The PDK used here is ASAP7 with modified .lib files: the timing, capacitance and power values were changed, while the .lef, .gds and wire RC files are unchanged. All results below are for the modified .lib, and differ from what the original PDK gives.

==> config.mk <==
export PLATFORM = asap7
export DESIGN_NAME = wishbone_bus_arbiter
export DESIGN_NICKNAME = d
export VERILOG_FILES = /design/src/rtl/wishbone_pkg.sv /design/src/rtl/wishbone_arb_timeout.sv /design/src/rtl/wishbone_bus_arbiter.sv
export SDC_FILE = /design/constraint.sdc
export NUM_CORES = 1
export LEC_CHECK = 0
export ABC_AREA = 0
export BC_NLDM_LIB_FILES = /design/modified/asap7sc7p5t_AO_RVT_FF_nldm_211120.lib /design/modified/asap7sc7p5t_INVBUF_RVT_FF_nldm_220122.lib /design/modified/asap7sc7p5t_OA_RVT_FF_nldm_211120.lib /design/modified/asap7sc7p5t_SIMPLE_RVT_FF_nldm_211120.lib /design/modified/asap7sc7p5t_SEQ_RVT_FF_nldm_220123.lib
export BUFFER_PORTS_ARGS = -buffer_cell BUFx2_ASAP7_75t_R
export CAP_MARGIN = 15
export CORE_ASPECT_RATIO = 1.5
export CORE_MARGIN = 1
export CORE_UTILIZATION = 30
export CORNER = BC
export CTS_BUF_LIST = BUFx4_ASAP7_75t_R BUFx8_ASAP7_75t_R
export DETAILED_ROUTE_END_ITERATION = 8
export PLACE_DENSITY = 0.9
export SLEW_MARGIN = 20
export SYNTH_ARGS = -nofsm -noshare
export SYNTH_HDL_FRONTEND = slang
export SYNTH_HIERARCHICAL = 1
export SYNTH_MINIMUM_KEEP_SIZE = 0
export SYNTH_SLANG_ARGS = --single-unit
==> constraint.sdc <==
# times in ps, capacitances in fF
create_clock -name i_clk -period 340 [get_ports i_clk]
set_input_delay 17 -clock i_clk [delete_from_list [all_inputs] [get_ports i_clk]]
set_output_delay 17 -clock i_clk [all_outputs]
set_load 0.5 [all_outputs]
==> src/rtl/wishbone_pkg.sv <==
// Shared types and constants for the two-master Wishbone bus arbiter.
package wishbone_pkg;

    localparam int unsigned WB_ADDR_WIDTH = 10;
    localparam int unsigned WB_DATA_WIDTH = 32;

    typedef enum logic [1:0] {
        ARB_IDLE     = 2'd0,
        ARB_GRANT_M0 = 2'd1,
        ARB_GRANT_M1 = 2'd2
    } arb_state_e;

    localparam logic MASTER_M0 = 1'b0;
    localparam logic MASTER_M1 = 1'b1;

endpackage

==> src/rtl/wishbone_arb_timeout.sv <==
// Bus-cycle watchdog: counts strobed cycles without a slave response and
// flags a timeout once TIMEOUT_CYCLES is reached.
module wishbone_arb_timeout #(
    parameter int unsigned TIMEOUT_CYCLES = 255
) (
    input  logic i_clk,
    input  logic i_reset_n,
    input  logic grant_start,
    input  logic granted,
    input  logic bus_active,
    input  logic wb_ack,
    input  logic wb_err,
    output logic timeout
);

    localparam int unsigned CNT_W = $clog2(TIMEOUT_CYCLES + 1);
    localparam logic [CNT_W-1:0] LIMIT = CNT_W'(TIMEOUT_CYCLES);

    logic [CNT_W-1:0] cnt_q;

    // Saturates at LIMIT so the comparison stays true until the grant is dropped.
    always_ff @(posedge i_clk or negedge i_reset_n) begin
        if (!i_reset_n) begin
            cnt_q <= '0;
        end else if (grant_start || wb_ack || wb_err) begin
            cnt_q <= '0;
        end else if (bus_active && (cnt_q != LIMIT)) begin
            cnt_q <= cnt_q + 1'b1;
        end
    end

    assign timeout = granted && (cnt_q == LIMIT);

endmodule

==> src/rtl/wishbone_bus_arbiter.sv <==
// Round-robin, cycle-locked arbiter sharing one Wishbone slave between two masters.
// Optional watchdog enabled with the WB_ARB_TIMEOUT_EN macro.
module wishbone_bus_arbiter
    import wishbone_pkg::*;
#(
    parameter int unsigned ADDR_WIDTH     = WB_ADDR_WIDTH,
    parameter int unsigned DATA_WIDTH     = WB_DATA_WIDTH,
    parameter int unsigned TIMEOUT_CYCLES = 255
) (
    input  logic                    i_clk,
    input  logic                    i_reset_n,
    input  logic                    i_m0_cyc,
    input  logic                    i_m0_stb,
    input  logic                    i_m0_we,
    input  logic [ADDR_WIDTH-1:0]   i_m0_addr,
    input  logic [DATA_WIDTH-1:0]   i_m0_data,
    input  logic [DATA_WIDTH/8-1:0] i_m0_sel,
    input  logic                    i_m1_cyc,
    input  logic                    i_m1_stb,
    input  logic                    i_m1_we,
    input  logic [ADDR_WIDTH-1:0]   i_m1_addr,
    input  logic [DATA_WIDTH-1:0]   i_m1_data,
    input  logic [DATA_WIDTH/8-1:0] i_m1_sel,
    output logic                    o_m0_ack,
    output logic                    o_m0_stall,
    output logic                    o_m0_err,
    output logic [DATA_WIDTH-1:0]   o_m0_data,
    output logic                    o_m1_ack,
    output logic                    o_m1_stall,
    output logic                    o_m1_err,
    output logic [DATA_WIDTH-1:0]   o_m1_data,
    output logic                    o_wb_cyc,
    output logic                    o_wb_stb,
    output logic                    o_wb_we,
    output logic [ADDR_WIDTH-1:0]   o_wb_addr,
    output logic [DATA_WIDTH-1:0]   o_wb_data,
    output logic [DATA_WIDTH/8-1:0] o_wb_sel,
    input  logic                    i_wb_ack,
    input  logic                    i_wb_stall,
    input  logic                    i_wb_err,
    input  logic [DATA_WIDTH-1:0]   i_wb_data
);

    if (TIMEOUT_CYCLES < 1) begin : g_timeout_range_check
        $error("TIMEOUT_CYCLES must be at least 1");
    end

    arb_state_e state_q, state_d;
    logic       last_grant_q;
    logic       timeout;

    always_ff @(posedge i_clk or negedge i_reset_n) begin
        if (!i_reset_n) begin
            state_q      <= ARB_IDLE;
            last_grant_q <= MASTER_M1;
        end else begin
            state_q <= state_d;
            if (state_d == ARB_GRANT_M0) begin
                last_grant_q <= MASTER_M0;
            end else if (state_d == ARB_GRANT_M1) begin
                last_grant_q <= MASTER_M1;
            end
        end
    end

    always_comb begin
        state_d = state_q;
        case (state_q)
            ARB_IDLE: begin
                if (i_m0_cyc && i_m1_cyc) begin
                    state_d = (last_grant_q == MASTER_M0) ? ARB_GRANT_M1 : ARB_GRANT_M0;
                end else if (i_m0_cyc) begin
                    state_d = ARB_GRANT_M0;
                end else if (i_m1_cyc) begin
                    state_d = ARB_GRANT_M1;
                end
            end
            ARB_GRANT_M0: if (!i_m0_cyc) state_d = i_m1_cyc ? ARB_GRANT_M1 : ARB_IDLE;
            ARB_GRANT_M1: if (!i_m1_cyc) state_d = i_m0_cyc ? ARB_GRANT_M0 : ARB_IDLE;
            default:      state_d = ARB_IDLE;
        endcase
        if (timeout) state_d = ARB_IDLE;
    end

    // A timeout cycle still belongs to the granted master but drops the bus.
    always_comb begin
        o_wb_cyc   = 1'b0;
        o_wb_stb   = 1'b0;
        o_wb_we    = 1'b0;
        o_wb_addr  = '0;
        o_wb_data  = '0;
        o_wb_sel   = '0;
        o_m0_ack   = 1'b0;
        o_m0_err   = 1'b0;
        o_m0_stall = 1'b1;
        o_m1_ack   = 1'b0;
        o_m1_err   = 1'b0;
        o_m1_stall = 1'b1;
        case (state_q)
            ARB_GRANT_M0: begin
                o_wb_cyc   = i_m0_cyc & ~timeout;
                o_wb_stb   = i_m0_stb & ~timeout;
                o_wb_we    = i_m0_we;
                o_wb_addr  = i_m0_addr;
                o_wb_data  = i_m0_data;
                o_wb_sel   = i_m0_sel;
                o_m0_ack   = i_wb_ack;
                o_m0_err   = i_wb_err | timeout;
                o_m0_stall = i_wb_stall;
            end
            ARB_GRANT_M1: begin
                o_wb_cyc   = i_m1_cyc & ~timeout;
                o_wb_stb   = i_m1_stb & ~timeout;
                o_wb_we    = i_m1_we;
                o_wb_addr  = i_m1_addr;
                o_wb_data  = i_m1_data;
                o_wb_sel   = i_m1_sel;
                o_m1_ack   = i_wb_ack;
                o_m1_err   = i_wb_err | timeout;
                o_m1_stall = i_wb_stall;
            end
            default: ;
        endcase
    end

    assign o_m0_data = i_wb_data;
    assign o_m1_data = i_wb_data;

`ifdef WB_ARB_TIMEOUT_EN
    logic grant_start;
    assign grant_start = (state_d != state_q) && (state_d != ARB_IDLE);

    wishbone_arb_timeout #(
        .TIMEOUT_CYCLES(TIMEOUT_CYCLES)
    ) u_timeout (
        .i_clk       (i_clk),
        .i_reset_n   (i_reset_n),
        .grant_start (grant_start),
        .granted     (state_q != ARB_IDLE),
        .bus_active  (o_wb_cyc & o_wb_stb),
        .wb_ack      (i_wb_ack),
        .wb_err      (i_wb_err),
        .timeout     (timeout)
    );
`else
    assign timeout = 1'b0;
`endif

endmodule

==> asap7_excerpts/config.mk <==
# Some lines of asap7/config.mk
# A value set with ?= is a default, which the design's own settings replace.
export DONT_USE_CELLS          = *x1p*_ASAP7* *xp*_ASAP7*
export DONT_USE_CELLS          += SDF* ICG*
export MIN_ROUTING_LAYER       ?= M2
export MIN_CLK_ROUTING_LAYER   ?= M4
export MAX_ROUTING_LAYER       ?= M7
==> asap7_excerpts/tech.lef <==
# Some lines of asap7/lef/asap7_tech_1x_201209.lef
LAYER M1
  TYPE ROUTING ;
  DIRECTION VERTICAL ;
  PITCH 0.036 ;
  WIDTH 0.018 ;
END M1
LAYER M2
  TYPE ROUTING ;
  DIRECTION HORIZONTAL ;
  WIDTH 0.018 ;
  PITCH 0.045 0.036 ;
END M2
LAYER M3
  TYPE ROUTING ;
  DIRECTION VERTICAL ;
  PITCH 0.036 ;
  WIDTH 0.018 ;
END M3
LAYER M4
  TYPE ROUTING ;
  DIRECTION HORIZONTAL ;
  PITCH 0.048 ;
  WIDTH 0.024 ;
END M4
LAYER M5
  TYPE ROUTING ;
  DIRECTION VERTICAL ;
  PITCH 0.048 ;
  WIDTH 0.024 ;
END M5
LAYER M6
  TYPE ROUTING ;
  DIRECTION HORIZONTAL ;
  PITCH 0.064 ;
  WIDTH 0.032 ;
END M6
LAYER M7
  TYPE ROUTING ;
  DIRECTION VERTICAL ;
  PITCH 0.064 ;
  WIDTH 0.032 ;
  TYPE ROUTING ;
  DIRECTION VERTICAL ;
END M7
# Some lines of asap7/lef/asap7sc7p5t_28_R_1x_220121a.lef
SITE asap7sc7p5t
  CLASS CORE ;
  SIZE 0.054 BY 0.270 ;
END asap7sc7p5t
==> asap7_excerpts/setRC.tcl <==
# Some lines of asap7/setRC.tcl
# Resistance in kohm and capacitance in fF, per um of wire. Final timing uses extracted values instead.
set_layer_rc -layer M2 -resistance 4.62311E-02 -capacitance 1.84542E-01
set_layer_rc -layer M3 -resistance 3.63251E-02 -capacitance 1.53955E-01
set_layer_rc -layer M4 -resistance 2.03083E-02 -capacitance 1.89434E-01
set_layer_rc -layer M5 -resistance 1.93005E-02 -capacitance 1.71593E-01
set_layer_rc -layer M6 -resistance 1.18619E-02 -capacitance 1.76146E-01
set_layer_rc -layer M7 -resistance 1.25311E-02 -capacitance 1.47030E-01
set_wire_rc -signal -resistance 3.23151E-02 -capacitance 1.73323E-01
set_wire_rc -clock -resistance 5.13971E-02 -capacitance 1.44549E-01
==> asap7_excerpts/modified/cells.lib <==
/* Modified .lib (not the original ASAP7 values) */
/* Excerpt of the modified library that the flow read. Cells: for some kinds of gate, the type with
   the most instances after synthesis of the first run. Some cells of the worst setup path after
   synthesis of the first run are included. Some of that path's arcs have their delay table, with
   only the index points near the path's slews and loads. Of an arc's conditions, only those that
   set its delay on the path are kept. The other tables are samples, cut to their first index
   points. All files have the units and conditions of the first. Other cells, attributes and tables
   are omitted. */
/* /design/modified/asap7sc7p5t_AO_RVT_FF_nldm_211120.lib (modified) */
library (asap7sc7p5t_AO_RVT_FF_nldm_211120) {
  delay_model : table_lookup;
  capacitive_load_unit (1,ff);
  leakage_power_unit : "1pW";
  time_unit : "1ps";
  voltage_unit : "1V";
  nom_voltage : 0.77;
  lu_table_template (delay_template_7x7_x1) {
    variable_1 : input_net_transition;
    variable_2 : total_output_net_capacitance;
  }
  power_lut_template (power_template_7x7_x1) {
    variable_1 : input_transition_time;
    variable_2 : total_output_net_capacitance;
  }
  cell (AO22x1_ASAP7_75t_R) {
    area : 0.13122;
    leakage_power () {
      value : 138.724;
    }
    pin (Y) {
      direction : output;
      function : "(A1 * A2) + (B1 * B2)";
      internal_power () {
        related_pin : "B2";
        when : "(!A1 * !A2 * B1)";
        rise_power (power_template_7x7_x1) {
          index_1 ("5, 10, 20");
          index_2 ("0.72, 1.44, 2.88");
          values ( \
            "0.0759313, 0.079036, 0.0824047", \
            "0.0733549, 0.0762787, 0.0796879", \
            "0.0710726, 0.0730278, 0.0758002" \
          );
        }
      }
    }
    pin (A1) {
      direction : input;
      capacitance : 0.489843;
    }
    pin (A2) {
      direction : input;
      capacitance : 0.53229;
    }
    pin (B1) {
      direction : input;
      capacitance : 0.518593;
    }
    pin (B2) {
      direction : input;
      capacitance : 0.550032;
    }
  }
  cell (AO22x2_ASAP7_75t_R) {
    area : 0.1458;
    pin (Y) {
      direction : output;
      function : "(A1 * A2) + (B1 * B2)";
      timing () {
        related_pin : "A2";
        timing_sense : positive_unate;
        timing_type : combinational;
        when : "(A1 * !B1 * B2)";
        cell_fall (delay_template_7x7_x1) {
          index_1 ("5, 10");
          index_2 ("1.44, 2.88");
          values ( \
            "19.9444, 22.6355", \
            "21.1632, 23.8458" \
          );
        }
      }
    }
    pin (A1) {
      direction : input;
      capacitance : 0.675791;
    }
    pin (A2) {
      direction : input;
      capacitance : 0.734483;
    }
    pin (B1) {
      direction : input;
      capacitance : 0.71907;
    }
    pin (B2) {
      direction : input;
      capacitance : 0.765544;
    }
  }
}
/* /design/modified/asap7sc7p5t_INVBUF_RVT_FF_nldm_220122.lib (modified) */
library (asap7sc7p5t_INVBUF_RVT_FF_nldm_211120) {
  lu_table_template (delay_template_7x7_x1) {
    variable_1 : input_net_transition;
    variable_2 : total_output_net_capacitance;
  }
  power_lut_template (power_template_7x7_x1) {
    variable_1 : input_transition_time;
    variable_2 : total_output_net_capacitance;
  }
  cell (BUFx12f_ASAP7_75t_R) {
    area : 0.26244;
    pin (Y) {
      direction : output;
      function : "A";
      timing () {
        related_pin : "A";
        timing_sense : positive_unate;
        timing_type : combinational;
        cell_fall (delay_template_7x7_x1) {
          index_1 ("5, 10, 20");
          index_2 ("5.76, 11.52");
          values ( \
            "15.56, 17.7786", \
            "17.5956, 19.8158", \
            "21.4182, 23.6555" \
          );
        }
      }
    }
    pin (A) {
      direction : input;
      capacitance : 3.14812;
    }
  }
  cell (BUFx2_ASAP7_75t_R) {
    area : 0.0729;
    leakage_power () {
      value : 174.827;
    }
    pin (Y) {
      direction : output;
      function : "A";
      internal_power () {
        related_pin : "A";
        rise_power (power_template_7x7_x1) {
          index_1 ("5, 10");
          index_2 ("1.44, 2.88");
          values ( \
            "0.175739, 0.183759", \
            "0.170479, 0.177462" \
          );
        }
      }
    }
    pin (A) {
      direction : input;
      capacitance : 0.698221;
    }
  }
  cell (INVx1_ASAP7_75t_R) {
    area : 0.04374;
    leakage_power () {
      value : 60.9923;
    }
    pin (Y) {
      direction : output;
      function : "!A";
    }
    pin (A) {
      direction : input;
      capacitance : 0.731576;
    }
  }
  cell (INVx5_ASAP7_75t_R) {
    area : 0.10206;
    pin (Y) {
      direction : output;
      function : "!A";
      timing () {
        related_pin : "A";
        timing_sense : negative_unate;
        timing_type : combinational;
        cell_fall (delay_template_7x7_x1) {
          index_1 ("40, 80");
          index_2 ("2.88, 5.76, 11.52");
          values ( \
            "9.3487, 13.0488, 18.7141", \
            "11.4351, 16.3572, 23.9932" \
          );
        }
      }
    }
    pin (A) {
      direction : input;
      capacitance : 3.45441;
    }
  }
}
/* /design/modified/asap7sc7p5t_OA_RVT_FF_nldm_211120.lib (modified) */
library (asap7sc7p5t_OA_RVT_FF_nldm_211120) {
  lu_table_template (delay_template_7x7_x1) {
    variable_1 : input_net_transition;
    variable_2 : total_output_net_capacitance;
  }
  cell (OA21x2_ASAP7_75t_R) {
    area : 0.10206;
    leakage_power () {
      value : 174.038;
    }
    pin (Y) {
      direction : output;
      function : "(A1 * B) + (A2 * B)";
      timing () {
        related_pin : "A1";
        timing_sense : positive_unate;
        timing_type : combinational;
        cell_rise (delay_template_7x7_x1) {
          index_1 ("5, 10, 20");
          index_2 ("1.44, 2.88");
          values ( \
            "25.7216, 29.8833", \
            "28.125, 32.2877", \
            "32.733, 36.8528" \
          );
        }
      }
    }
    pin (A1) {
      direction : input;
      capacitance : 0.791497;
    }
    pin (A2) {
      direction : input;
      capacitance : 0.830067;
    }
    pin (B) {
      direction : input;
      capacitance : 0.814491;
    }
  }
}
/* /design/modified/asap7sc7p5t_SIMPLE_RVT_FF_nldm_211120.lib (modified) */
library (asap7sc7p5t_SIMPLE_RVT_FF_nldm_250407) {
  lu_table_template (delay_template_7x7) {
    variable_1 : input_net_transition;
    variable_2 : total_output_net_capacitance;
  }
  cell (AND2x4_ASAP7_75t_R) {
    area : 0.1458;
    pin (Y) {
      direction : output;
      function : "(A * B)";
      timing () {
        related_pin : "A";
        timing_sense : positive_unate;
        timing_type : combinational;
        cell_fall (delay_template_7x7) {
          index_1 ("20, 40");
          index_2 ("2.88, 5.76");
          values ( \
            "20.4301, 22.7937", \
            "25.8482, 28.32" \
          );
        }
      }
    }
    pin (A) {
      direction : input;
      capacitance : 1.2524;
    }
    pin (B) {
      direction : input;
      capacitance : 1.2069;
    }
  }
  cell (AND3x1_ASAP7_75t_R) {
    area : 0.08748;
    cell_leakage_power : 116.713;
    leakage_power () {
      value : 116.713;
    }
    pin (Y) {
      direction : output;
      function : "(A * B * C)";
    }
    pin (A) {
      direction : input;
      capacitance : 0.725187;
    }
    pin (B) {
      direction : input;
      capacitance : 0.679816;
    }
    pin (C) {
      direction : input;
      capacitance : 0.716413;
    }
  }
  cell (NOR2x1_ASAP7_75t_R) {
    area : 0.08748;
    cell_leakage_power : 68.8093;
    leakage_power () {
      value : 68.8093;
    }
    pin (Y) {
      direction : output;
      function : "(!A * !B)";
      timing () {
        related_pin : "A";
        timing_sense : negative_unate;
        timing_type : combinational;
        cell_rise (delay_template_7x7) {
          index_1 ("5, 10, 20");
          index_2 ("0.72, 1.44");
          values ( \
            "7.20765, 9.21438", \
            "8.5023, 10.5731", \
            "10.1702, 12.6392" \
          );
        }
      }
    }
    pin (A) {
      direction : input;
      capacitance : 1.07855;
    }
    pin (B) {
      direction : input;
      capacitance : 1.09315;
    }
  }
  cell (OR3x1_ASAP7_75t_R) {
    area : 0.08748;
    cell_leakage_power : 82.2716;
    leakage_power () {
      value : 82.2716;
    }
    pin (Y) {
      direction : output;
      function : "(A) + (B) + (C)";
      timing () {
        related_pin : "A";
        timing_sense : positive_unate;
        timing_type : combinational;
        cell_rise (delay_template_7x7) {
          index_1 ("5, 10, 20");
          index_2 ("0.72, 1.44");
          values ( \
            "17.974, 21.719", \
            "20.506, 24.2557", \
            "23.9645, 27.7682" \
          );
        }
      }
    }
    pin (A) {
      direction : input;
      capacitance : 0.725601;
    }
    pin (B) {
      direction : input;
      capacitance : 0.680638;
    }
    pin (C) {
      direction : input;
      capacitance : 0.717357;
    }
  }
  cell (TIEHIx1_ASAP7_75t_R) {
    area : 0.04374;
    cell_leakage_power : 1.75564;
    leakage_power () {
      value : 1.75564;
    }
    pin (H) {
      direction : output;
      function : "1";
    }
  }
}
/* /design/modified/asap7sc7p5t_SEQ_RVT_FF_nldm_220123.lib (modified) */
library (asap7sc7p5t_SEQ_RVT_FF_nldm_220123) {
  lu_table_template (delay_template_7x7) {
    variable_1 : input_net_transition;
    variable_2 : total_output_net_capacitance;
  }
  power_lut_template (passive_power_template_7x1) {
    variable_1 : input_transition_time;
  }
  cell (DFFASRHQNx1_ASAP7_75t_R) {
    area : 0.37908;
    leakage_power () {
      value : 213.552;
    }
    pin (QN) {
      direction : output;
      function : "IQN";
      timing () {
        related_pin : "CLK";
        timing_sense : non_unate;
        timing_type : rising_edge;
        cell_rise (delay_template_7x7) {
          index_1 ("5, 10, 20");
          index_2 ("5.76, 11.52");
          values ( \
            "73.8981, 95.6292", \
            "75.9124, 97.6924", \
            "79.4905, 101.262" \
          );
        }
      }
    }
    pin (CLK) {
      direction : input;
      capacitance : 0.452837;
      internal_power () {
        when : "(!D * !RESETN * !SETN * !QN)";
        rise_power (passive_power_template_7x1) {
          index_1 ("5, 10, 20");
          values ( \
            "0.21408, 0.210982, 0.207982" \
          );
        }
      }
    }
    pin (D) {
      direction : input;
      capacitance : 0.561086;
    }
    pin (RESETN) {
      direction : input;
      capacitance : 0.722618;
    }
    pin (SETN) {
      direction : input;
      capacitance : 1.04801;
    }
    ff (IQN,IQNN) {
      clear : "!SETN";
      clocked_on : "CLK";
      next_state : "!D";
      preset : "!RESETN";
    }
  }
}
Results with the modified .lib:
### After elaboration in Yosys (flattened, before gate mapping)

Index checks and enable logic that the tools add are counted.
Widths: inputs -> output; s select.

* reductions and logical operators: 3
* equality and inequality tests: 4
* muxes and demuxes: 23

Operator list (count)
* $pmux 32 s2: 1
* $pmux 10 s2: 1
* $mux 2: 7
* $mux 1: 9
* $pmux 4 s2: 1
* $pmux 1 s2: 3
* $pmux 2 s3: 1
* $eq 2x1->1 const B: 2
* $eq 2x2->1 const B: 2
* $logic_not 2->1: 1
* $reduce_bool 2->1: 1
* $logic_and 1x1->1: 1

* logic and storage cells: 32
* register bits after elaboration: 3
* bits of input ports: 135
* output and inout port bits: 119

### Longest topological paths before layout

Gate-level depths: netlist of the first run.

* word-level depth: 7
* depth in mapped cells: 5
* depth with buffers taken out: 3

### Worst setup path before layout of the first run

Ideal clock, no wire load.

* path type: register to output
* from: register state_q[0]
* to: output port o_wb_addr[0]
* data arrival time: 178.8 ps
* cell stages (with the launch flop): 6
* slack: 144.2 ps
* cells stage by stage: DFFASRHQNx1 -> INVx5 -> AND2x4 -> BUFx12f -> BUFx12f -> AO22x2

* longest elaborated chain between the ends: 2
* elaborated cells on any way between the ends: 3

RTL lines
* start, declared: line wishbone_bus_arbiter.sv:48 `arb_state_e state_q, state_d;`
* start signal, assigned: line wishbone_bus_arbiter.sv:57 `state_q <= state_d;`
* $eq 2x2->1 / $eq 2x1->1 (equally long branches): line wishbone_bus_arbiter.sv:99 `case (state_q)`
* $pmux 10 s2 *: line wishbone_bus_arbiter.sv:99
* end, declared: line wishbone_bus_arbiter.sv:35 `output logic [ADDR_WIDTH-1:0] o_wb_addr,`

Mark *: on every way between the ends. The rest lies on a longest branch, timed or not.

### Final worst setup path of the first run

* from: register state_q[0]
* to: output port o_wb_data[31]

* longest elaborated chain between the ends: 2
* elaborated cells on any way between the ends: 3

RTL lines
* $eq 2x2->1 / $eq 2x1->1 (equally long branches): line wishbone_bus_arbiter.sv:99
* $pmux 32 s2 *: line wishbone_bus_arbiter.sv:99
* end, declared: line wishbone_bus_arbiter.sv:36 `output logic [DATA_WIDTH-1:0] o_wb_data,`

Marks and branches as above.

### Cells and area after synthesis of the first run, for the excerpt's cell types

Cells by type
* BUFx2: count 67, area 4.884 sq um
* AO22x1: count 39, area 5.118 sq um
* AO22x2: count 10, area 1.458 sq um
* OA21x2: count 5, area 0.510 sq um
* AND3x1: count 5, area 0.437 sq um
* DFFASRHQNx1: count 3, area 1.137 sq um
* BUFx12f: count 3, area 0.787 sq um
* AND2x4: count 2, area 0.292 sq um
* OR3x1: count 2, area 0.175 sq um
* INVx1: count 2, area 0.087 sq um
* INVx5: count 1, area 0.102 sq um
* NOR2x1: count 1, area 0.087 sq um
* TIEHIx1: count 1, area 0.044 sq um
* types not in the excerpt (6): count 8, area 0.816 sq um
* total: count 149, area 15.936 sq um

### Cell delays on the worst setup path before layout of the first run

Ideal clock, no wire load.

* path type: register to output
* launch clock arrival: 0.0 ps

Arcs
* DFFASRHQNx1: timing arc CLK -> QN, edges rise -> rise, slew at the input 0.0 ps, fanout 7, load capacitance 8.38 fF, arc delay 81.7 ps, output arrival 81.7 ps
* INVx5: timing arc A -> Y, edges rise -> fall, slew at the input 77.3 ps, fanout 7, load capacitance 6.10 fF, arc delay 16.6 ps, output arrival 98.3 ps
* AND2x4: timing arc A -> Y, edges fall -> fall, slew at the input 22.8 ps, fanout 4, load capacitance 5.66 fF, arc delay 23.5 ps, output arrival 121.8 ps
* BUFx12f: timing arc A -> Y, edges fall -> fall, slew at the input 13.1 ps, fanout 10, load capacitance 7.93 fF, arc delay 19.6 ps, output arrival 141.4 ps
* BUFx12f: timing arc A -> Y, edges fall -> fall, slew at the input 9.8 ps, fanout 10, load capacitance 7.34 fF, arc delay 18.1 ps, output arrival 159.6 ps
* AO22x2: timing arc A2 -> Y, edges fall -> fall, slew at the input 9.2 ps, fanout 1, load capacitance 0.50 fF, arc delay 19.2 ps, output arrival 178.8 ps

* data arrival time: 178.8 ps
* data required time: 323.0 ps
* slack: 144.2 ps

Results with the modified .lib:
==> metrics.md, run 1 <==
| Metric | Value |
|---|---|
| Ports | `254` |
| Setup_tns | `0 ps` |
| Reg2reg path depth | `3` |
| Row count | `32` |
| IO buf count | `157` |
| Fmax | `3.61 GHz` |
| Worst hold path depth | `2` |
| Mapped Cells | `149` |
| DRT antenna net count | `0` |
| GRT Residual Overflow | `0` |
| RSZ-0062 raised after global routing | `no` |
| Worst EP required | `323 ps` |
| FF+latch count, synth | `3` |
| RR Endpoint | `state_q[0]` |
| Yosys top cell by area | `AO22x1` |
| Dpl hpwl | `503 um` |
| Worst hold margin | `3.60 ps` |
| Share of cells above drive strength 1 | `0.764` |
| Max_cap viols | `0` |
| Final WS setup | `62.7 ps` |
| Min-Delay Endpoint | `state_q[1]` |
| Top cells by area, synth | `AO22x1, BUFx2, AO22x2` |
| Fin cells | `306` |
| Root buf cell | `BUFx4` |
| Post-synthesis sequential area ratio | `0.0714` |
| Die width | `7.95 um` |
| FFs w/ async S/R, synth | `1.00` |
| Largest net degree at the start of global routing | `50` |
| Die H | `10.9 um` |
| Vias post-DR | `1845` |
| Hold_buf cts | `4` |
| Hold path start | `i_m1_cyc` |
| Initial Util | `0.313` |
| Global-route M3 utilization | `0.140` |
| M4 routed wirelength | `118 um` |
| Clock Tree Buf Depth | `2` |
| Global-route wire length before repair | `865 um` |
| Reg clk slew, reported paths | `9 ps` |
| Status | `completed` |
| Crit start category | `flop` |
| RR Startpoint | `state_q[0]` |
| Pleak | `23.6 nW` |
| Post-CTS sizing | `0` |
| Post-DP Area | `23.3 um2` |
| Final Net Count | `378` |
| M2 wire length | `131 um` |
| DR pass1 iterations | `4` |
| Final Hold Fails | `0` |
| Via density | `6.03` |
| DRC viols | `0` |
| Final setup fails | `0` |
| WL M3 | `240 um` |
| Relative slew slack | `0.717` |
| Filler cells | `255` |
| Diode count | `0` |
| GRT Util Overall | `0.0774` |
| Slew at the pin closest to its max-slew limit | `90.4 ps` |
| GR Layer Usage M4 | `0.0629` |
| Mean Syn Cell Area | `0.107 um2` |
| M2 GRT Util | `0.109` |
| Hold crit path type | `in -> reg` |
| Worst skew pair latency | `43 ps` |
| Synthesis-to-finish area growth | `50.3%` |
| Synth top area share | `0.321` |
| Element type at the critical path end | `output pin` |
| Finished Cell Area | `24.0 um2` |
| CTS Buf Count | `3` |
| Pwr Density | `6560 mW/mm2` |
| Peak VDD IR | `1600 uV` |
| Grt peak-use layer | `M3` |
| First DRT Iteration DRCs | `4` |
| Skew final | `0.822 ps` |
| Post-placement setup slack | `122 ps` |
| WS Path Type | `reg -> out` |
| Top FF cell, synth | `DFFASRHQNx1` |
| Crit-path max FO | `49` |
| Vias in the first global route | `1930` |
| Core area | `50.9 um2` |
| Final wirelength | `592 um` |
| Pins Over Slew Limit | `0` |
| R2R Setup Slk | `150 ps` |
| Inst Count DP | `298` |
| Mapped Area | `15.9 um2` |
| Netlist cell types | `19` |
| Postcts setup bufs | `0` |
| Arrival time at the worst endpoint | `260 ps` |
| Ys Warns | `32` |
| H-tree Lvls | `1` |
| Die Area | `86.9 um2` |
| Routed wire per std cell | `1.93 um` |
| GPL Wtd Cong | `0.549` |
| Fin crit share | `0.816` |
| Post-synth top cells | `BUFx2, AO22x1, AO22x2, AND3x1, OA21x2` |
| Top-count cell post-synth | `BUFx2` |
| Crit path time final | `277 ps` |
| CTS tree | `done` |
| Sink Count | `3` |
sequential cells by signal, summed over array words and instances, names as in the netlist:
register	cells
last_grant_q	1
state_q	2
routing by layer:
| layer | vias up | part of all wire |
|---|---|---|
| M5 | 33 | 0.16 |
| M7 | - | 0 |
| M2 | 788 | 0.22 |
| M1 | 664 | - |
| M3 | 225 | 0.41 |
| M4 | 135 | 0.20 |
| M6 | 0 | 0.015 |
layout make-up:
type | instances | area [um2] | share of cell area
tap | 64 | 1.87 | 0.0779
multi-input combinational | 67 | 8.40 | 0.351
inverter | 4 | 0.277 | 0.0116
clock buffer | 4 | 0.408 | 0.0170
tie | 3 | 0.131 | 0.00548
sequential | 3 | 1.14 | 0.0475
timing repair buffer | 161 | 11.7 | 0.490
power by group:
| group | internal, mW | switching [mW] |
|---|---|---|
| logic | 0.0600 | 0.0532 |
| registers | 0.00927 | 0.00588 |
| clock network | 0.0215 | 0.00714 |
kinds of logic (layout without fill, tap and decap cells):
kind of cell	Yosys count	in the layout	synth area share
other cells	1	3	0.00274
compound gates	56	56	0.459
flops	3	3	0.0714
buf+inv	78	169	0.399
simple gates	11	11	0.0677
worst max-delay path, cell delays in order, from the launching register on:
cell and delay (ps):
DFFASRHQNx1 87, INVx5 22, AND2x4 32, AO22x1 34
BUFx2 18
placed cells by master (no fill, tap or decap):
| cell | instances |
|---|---|
| AND2x2 | 1 |
| AND2x4 | 2 |
| AO22x1 | 39 |
| INVx1 | 2 |
| TIEHIx1 | 3 |
| INVx4 | 1 |
| BUFx4 | 4 |
| OR3x1 | 2 |
| INVx5 | 1 |
| DFFASRHQNx1 | 3 |
| AO221x1 | 1 |
| BUFx2 | 161 |
| NOR2x1 | 1 |
| AO22x2 | 10 |
| OA21x2 | 5 |
| AO21x1 | 1 |
| AND3x1 | 5 |
worst max-delay path by stage:
stage,startpoint,end,slack (ps)
global placement,state_q[0],o_wb_data[24],126
floorplan,state_q[0],o_wb_addr[0],144
global route,state_q[0],o_wb_we,56
detailed placement,state_q[0],o_wb_data[29],122
finish,state_q[0],o_wb_data[31],63
CTS,state_q[0],o_wb_data[20],75
stage by stage:
| step | power, mW | util |
|---|---|---|
| finish | 0.157 | 0.471 |
| global route | 0.165 | 0.471 |
| CTS | 0.158 | 0.471 |
| detailed placement | 0.129 | 0.457 |
| global placement | 0.127 | 0.457 |
| floorplan | 0.0904 | - |
No activity file was read; power rests on OpenSTA's default activity.
==> run 2: changes to the inputs <==
- CORE_UTILIZATION: 30 -> 28
- PLACE_DENSITY: 0.9 -> 0.85
- clock period: 340 -> 270 ps (I/O delays scaled with it)
Results with the modified .lib:
==> run 2 against run 1 <==
Compared with the run above:
- utilization shrank 2.5 points
- critical path type unchanged
- clock skew is essentially flat
- critical path depth shrank 1
- sequential cell count is the same
- clock power grew 28%
==> metrics.md, run 2 (synthesis gave the netlist of run 1 again) <==
| Metric | Value |
|---|---|
| Status | `completed` |
| Cell Int Power | `0.116 mW` |
| Hold crit path type | `in -> async` |
| DRC viols | `0` |
| Filler cells | `286` |
| Fin crit share | `0.982` |
| Arrival time at the worst endpoint | `252 ps` |
| Worst skew pair latency | `43 ps` |
| Row count | `33` |
| Net Sw Frac | `0.428` |
| Ports | `254` |
| Post-DP Area | `23.3 um2` |
| Synthesis-to-finish area growth | `52.2%` |
| WS Path Type | `reg -> out` |
| Vias in the first global route | `1972` |
| H-tree Lvls | `1` |
| Max_cap viols | `0` |
| Final WS setup | `4.75 ps` |
| Clock Tree Buf Depth | `2` |
| Global-route wire length before repair | `917 um` |
| First DRT Iteration DRCs | `4` |
| Finished Cell Area | `24.3 um2` |
| DR pass1 iterations | `2` |
| Most flops, register | `state_q` |
| Slew at the pin closest to its max-slew limit | `94.6 ps` |
| Share of cells above drive strength 1 | `0.767` |
| Pleak | `24.0 nW` |
| GPL Wtd Cong | `0.557` |
| Vias post-DR | `1877` |
| Routed wire per std cell | `2.03 um` |
| Crit start category | `flop` |
| Final wirelength | `630 um` |
| Final setup fails | `0` |
| Crit path time final | `265 ps` |
| Pins Over Slew Limit | `0` |
| Pwr Density | `8340 mW/mm2` |
| Psw | `0.0866 mW` |
| IO buf count | `157` |
| Relative slew slack | `0.704` |
| GRT Residual Overflow | `0` |
| Largest net degree at the start of global routing | `50` |
| Element type at the critical path end | `output pin` |
| Worst EP required | `257 ps` |
| Sequential Power Share | `0.081` |
| Root buf cell | `BUFx4` |
| Final Hold Fails | `0` |
| Die width | `8.16 um` |
| Commonest non-fill, non-tap cells in the layout | `BUFx2, AO22x1, AO22x2, OA21x2, AND3x1` |
| GRT Util Overall | `0.0789` |
| Core area | `54.4 um2` |
| Reg clk slew, reported paths | `10 ps` |
| Core Util, Final | `0.446` |
| Post-placement setup slack | `55.4 ps` |
| CTS Buf Count | `3` |
| Crit-path max FO | `49` |
| Initial Util | `0.293` |
| Dpl hpwl | `521 um` |
| Logic gate share of total power | `0.737` |
| Skew final | `0.832 ps` |
| Final Net Count | `381` |
| Commonest non-fill, non-tap cell in the layout | `BUFx2` |
| Post-CTS sizing | `0` |
| DRT antenna net count | `0` |
| Top flop regs | `state_q: 2 flops, last_grant_q: 1 flops` |
| Die H | `11.2 um` |
| Die Area | `91.7 um2` |
| Peak VDD IR | `991 uV` |
| Reg2reg path depth | `3` |
| Via density | `6.04` |
| Sink Count | `3` |
| Max reg flops | `2` |
| Setup_tns | `0 ps` |
| Diode count | `0` |
| RSZ-0062 raised after global routing | `no` |
| Clock share of power | `0.182` |
| Fmax | `3.77 GHz` |
| CTS tree | `done` |
run 2: cell types whose count changed in the layout (fill, tap and decap cells not counted):
cell   before  now
BUFx3       0    2
BUFx2     161  162
run 2: cell type report:
| class | count | area [um2] | share of cell area |
|---|---|---|---|
| inverter | 4 | 0.277 | 0.0114 |
| tie | 3 | 0.131 | 0.00541 |
| timing repair buffer | 164 | 12.0 | 0.494 |
| sequential | 3 | 1.14 | 0.0469 |
| tap | 66 | 1.92 | 0.0793 |
| clock buffer | 4 | 0.408 | 0.0168 |
| multi-input combinational | 67 | 8.40 | 0.346 |
run 2: timing repair:
item	CTS	global route
hold buffers	5	0
setup endpoints to repair	0	23
setup buffers	0	2
hold endpoints to repair	6	0
run 2: layer usage:
metal / up-vias / wire length, um / track usage
M7: - / 0 / 0
M3: 196 / 235 / 0.136
M2: 820 / 173 / 0.120
M4: 155 / 111 / 0.0603
M6: 0 / 6 / 0.00923
M1: 670 / - / -
M5: 36 / 104 / 0.0764
run 2: worst max-delay path: stages, from the launching register on:
cell	delay [ps]
DFFASRHQNx1	88
AND2x4	41
AO22x1	35
BUFx2	19
run 2: final timing paths:
path	start	end	slack [ps]
worst max-delay path	state_q[1]	o_wb_addr[9]	5
worst min-delay path	i_reset_n	state_q[1]	6
worst max register to register	state_q[1]	state_q[1]	81
worst min register to register	last_grant_q	last_grant_q	79
max in group asynchronous	i_reset_n	last_grant_q	241
min in group i_clk	i_m0_cyc	state_q[0]	11
run 2: through the flow:
stage               cells  power (mW)  hold slack (ps)
floorplan             151       0.114            -20.5
global placement      300       0.161             7.74
detailed placement    300       0.163             8.32
CTS                   309       0.202             4.00
global route          311       0.213             5.60
finish                311       0.202             5.91
run 2: power by group through the flow:
| stage | clock, mW | sequential [mW] | combinational [mW] |
|---|---|---|---|
| 2_1_floorplan | 0 | 0.0185 | 0.0953 |
| 3_3_place_gp | 0 | 0.0189 | 0.142 |
| 3_5_place_dp | 0 | 0.0193 | 0.144 |
| 4_1_cts | 0.0370 | 0.0191 | 0.146 |
| 5_1_grt | 0.0389 | 0.0167 | 0.158 |
| 6_report | 0.0368 | 0.0165 | 0.149 |
==> run 3: changes to the inputs <==
- BUFFER_PORTS_ARGS: -buffer_cell BUFx2_ASAP7_75t_R -> default
- CORE_AREA: default -> 1 1 7.7 7.9
- CORE_ASPECT_RATIO: 1.5 -> default
- CORE_MARGIN: 1 -> default
- CORE_UTILIZATION: 28 -> default
- DIE_AREA: default -> 0 0 8.7 8.9
- DONT_BUFFER_PORTS: default -> 1
- PLACE_DENSITY: 0.85 -> default
Results with the modified .lib:
==> run 3 against run 2 <==
Compared with the run above:
- non-clock buffer count is 154 lower
- setup slack improved by 19 ps
- total power down 34%
- register-to-register slack worse by 19 ps
- final area down 48%
- first-iteration DRC count grew to 3.8 times the previous value
- sequential cell count is the same
- clock skew decreased by 0.20 ps
- maximum frequency grew 7.6%
- utilization shrank 17 points
- largest power group unchanged
- combinational power down 47%
- critical path depth did not move
==> metrics.md, run 3 (synthesis gave the netlist of run 1 again) <==
| Metric | Value |
|---|---|
| Die H | `8.90 um` |
| Synthesis-to-finish area growth | `-21.3%` |
| Pins Over Slew Limit | `0` |
| Final Hold Fails | `0` |
| Slowest cell on the critical path | `DFFASRHQNx1` |
| Hold crit path type | `in -> reg` |
| Crit path time final | `246 ps` |
| Final wirelength | `656 um` |
| H-tree Lvls | `1` |
| Status | `completed` |
| Commonest non-fill, non-tap cells in the layout | `AO22x1, AO22x2, BUFx2, OA21x2, AND3x1` |
| GRT Util Overall | `0.0937` |
| Sink Count | `3` |
| RSZ-0062 raised after global routing | `no` |
| Critical Path Max Stage Delay | `88 ps` |
| Die width | `8.70 um` |
| CP top delay family | `flip-flops` |
| Via density | `8.86` |
| Largest net degree at the start of global routing | `50` |
| Top flop regs | `state_q: 2 flops, last_grant_q: 1 flops` |
| DR pass1 iterations | `4` |
| Core area | `44.8 um2` |
| Row count | `25` |
| Share of cells above drive strength 1 | `0.374` |
| Pwr Density | `10700 mW/mm2` |
| Max_cap viols | `0` |
| Filler cells | `202` |
| Setup_tns | `0 ps` |
| WS Path Type | `reg -> out` |
| Routed wire per std cell | `4.65 um` |
| Relative slew slack | `0.726` |
| Ports | `254` |
| Max reg flops | `2` |
| IO buf count | `0` |
| CTS tree | `done` |
| Clock Tree Buf Depth | `2` |
| Global-route wire length before repair | `829 um` |
| Core Util, Final | `0.280` |
| Peak VDD IR | `1550 uV` |
| Crit-path max FO | `49` |
| Element type at the critical path end | `output pin` |
| Arrival time at the worst endpoint | `233 ps` |
| Fmax | `4.06 GHz` |
| Slew at the pin closest to its max-slew limit | `87.7 ps` |
| Vias post-DR | `1249` |
| Final Net Count | `227` |
| Die Area | `77.4 um2` |
| GPL Wtd Cong | `0.619` |
| Worst EP required | `257 ps` |
| DRT antenna net count | `0` |
| Vias in the first global route | `1244` |
| Postcts setup bufs | `0` |
| Final setup fails | `0` |
| CTS Buf Count | `3` |
| Commonest non-fill, non-tap cell in the layout | `AO22x1` |
| Worst skew pair latency | `43 ps` |
| Diode count | `0` |
| Most flops, register | `state_q` |
| CP Cell Sequence | `INVx5 -> AND2x4 -> AO22x1` |
| Root buf cell | `BUFx4` |
| Seq. cell area | `1.14 um2` |
| Footprint of the multi-input gates | `8.40 um2` |
| Crit start category | `flop` |
| DRC viols | `0` |
| Pleak | `9.66 nW` |
| Crit path buffers/inverters | `1` |
| Reg clk slew, reported paths | `9 ps` |
| Skew final | `0.636 ps` |
| Dpl hpwl | `561 um` |
| GRT Residual Overflow | `0` |
| Fin crit share | `0.913` |
| First DRT Iteration DRCs | `15` |
| Initial Util | `0.355` |
[run 3: changes by cell type in the layout (fill, tap and decap cells not counted), sizes merged]
cell  change
BUF     -154
[run 3: final timing paths]
| check | from | cells after the start | to | slack [ps] |
|---|---|---|---|---|
| max in group asynchronous | i_reset_n | 4 | last_grant_q | 241 |
| worst max register to register | state_q[0] | 4 | state_q[0] | 62 |
| worst min register to register | last_grant_q | 3 | last_grant_q | 92 |
| worst max-delay path | state_q[0] | 3 | o_wb_data[7] | 24 |
| worst min-delay path | i_m1_cyc | 3 | state_q[0] | 3 |
| min in group asynchronous | i_reset_n | 4 | state_q[0] | 6 |
[run 3: layout make-up]
class	instances	area share
sequential	3	0.0907
timing repair buffer	10	0.0581
tie	3	0.0105
inverter	4	0.0221
tap	50	0.116
multi-input combinational	67	0.670
clock buffer	4	0.0326
[run 3: routing by layer]
metal	up-vias	track usage	wire length (um)
M7	-	0	0
M2	497	0.140	169
M3	206	0.124	193
M5	21	0.0629	94
M6	0	0.0111	6
M1	362	-	-
M4	163	0.146	192
[run 3: worst min-delay path, stage by stage]
cell and delay [ps]:
NOR2x1 5, OA21x2 26, BUFx2 17
[run 3: report_power, final]
| part | switching [mW] | internal (mW) | total [mW] | leakage (nW) |
|---|---|---|---|---|
| sequential | 0.00748 | 0.0117 | 0.0191 | 0.387 |
| combinational | 0.0491 | 0.0294 | 0.0785 | 8.66 |
| clock | 0.00956 | 0.0271 | 0.0367 | 0.612 |
| total | 0.0661 | 0.0683 | 0.134 | 9.66 |
[run 3: repair_timing]
| item | 4_1_cts | 5_1_grt |
|---|---|---|
| hold endpoints to repair | 6 | 0 |
| setup endpoints to repair | 0 | 0 |
| gates resized for setup | 0 | 0 |
| hold buffers | 10 | 0 |
[run 3: stage by stage]
step / hold WS [ps] / worst slack [ps] / power (mW) / instance area (um2) / instances
floorplan: -20.5 / 77.7 / 0.114 / 16.0 / 151
detailed placement: -19.4 / 74.3 / 0.0927 / 11.4 / 127
CTS: 0.871 / 26.7 / 0.135 / 12.5 / 141
global placement: -19.6 / 79.4 / 0.0904 / 11.4 / 127
finish: 3.46 / 23.5 / 0.134 / 12.5 / 141
global route: 1.89 / 17.9 / 0.142 / 12.5 / 141
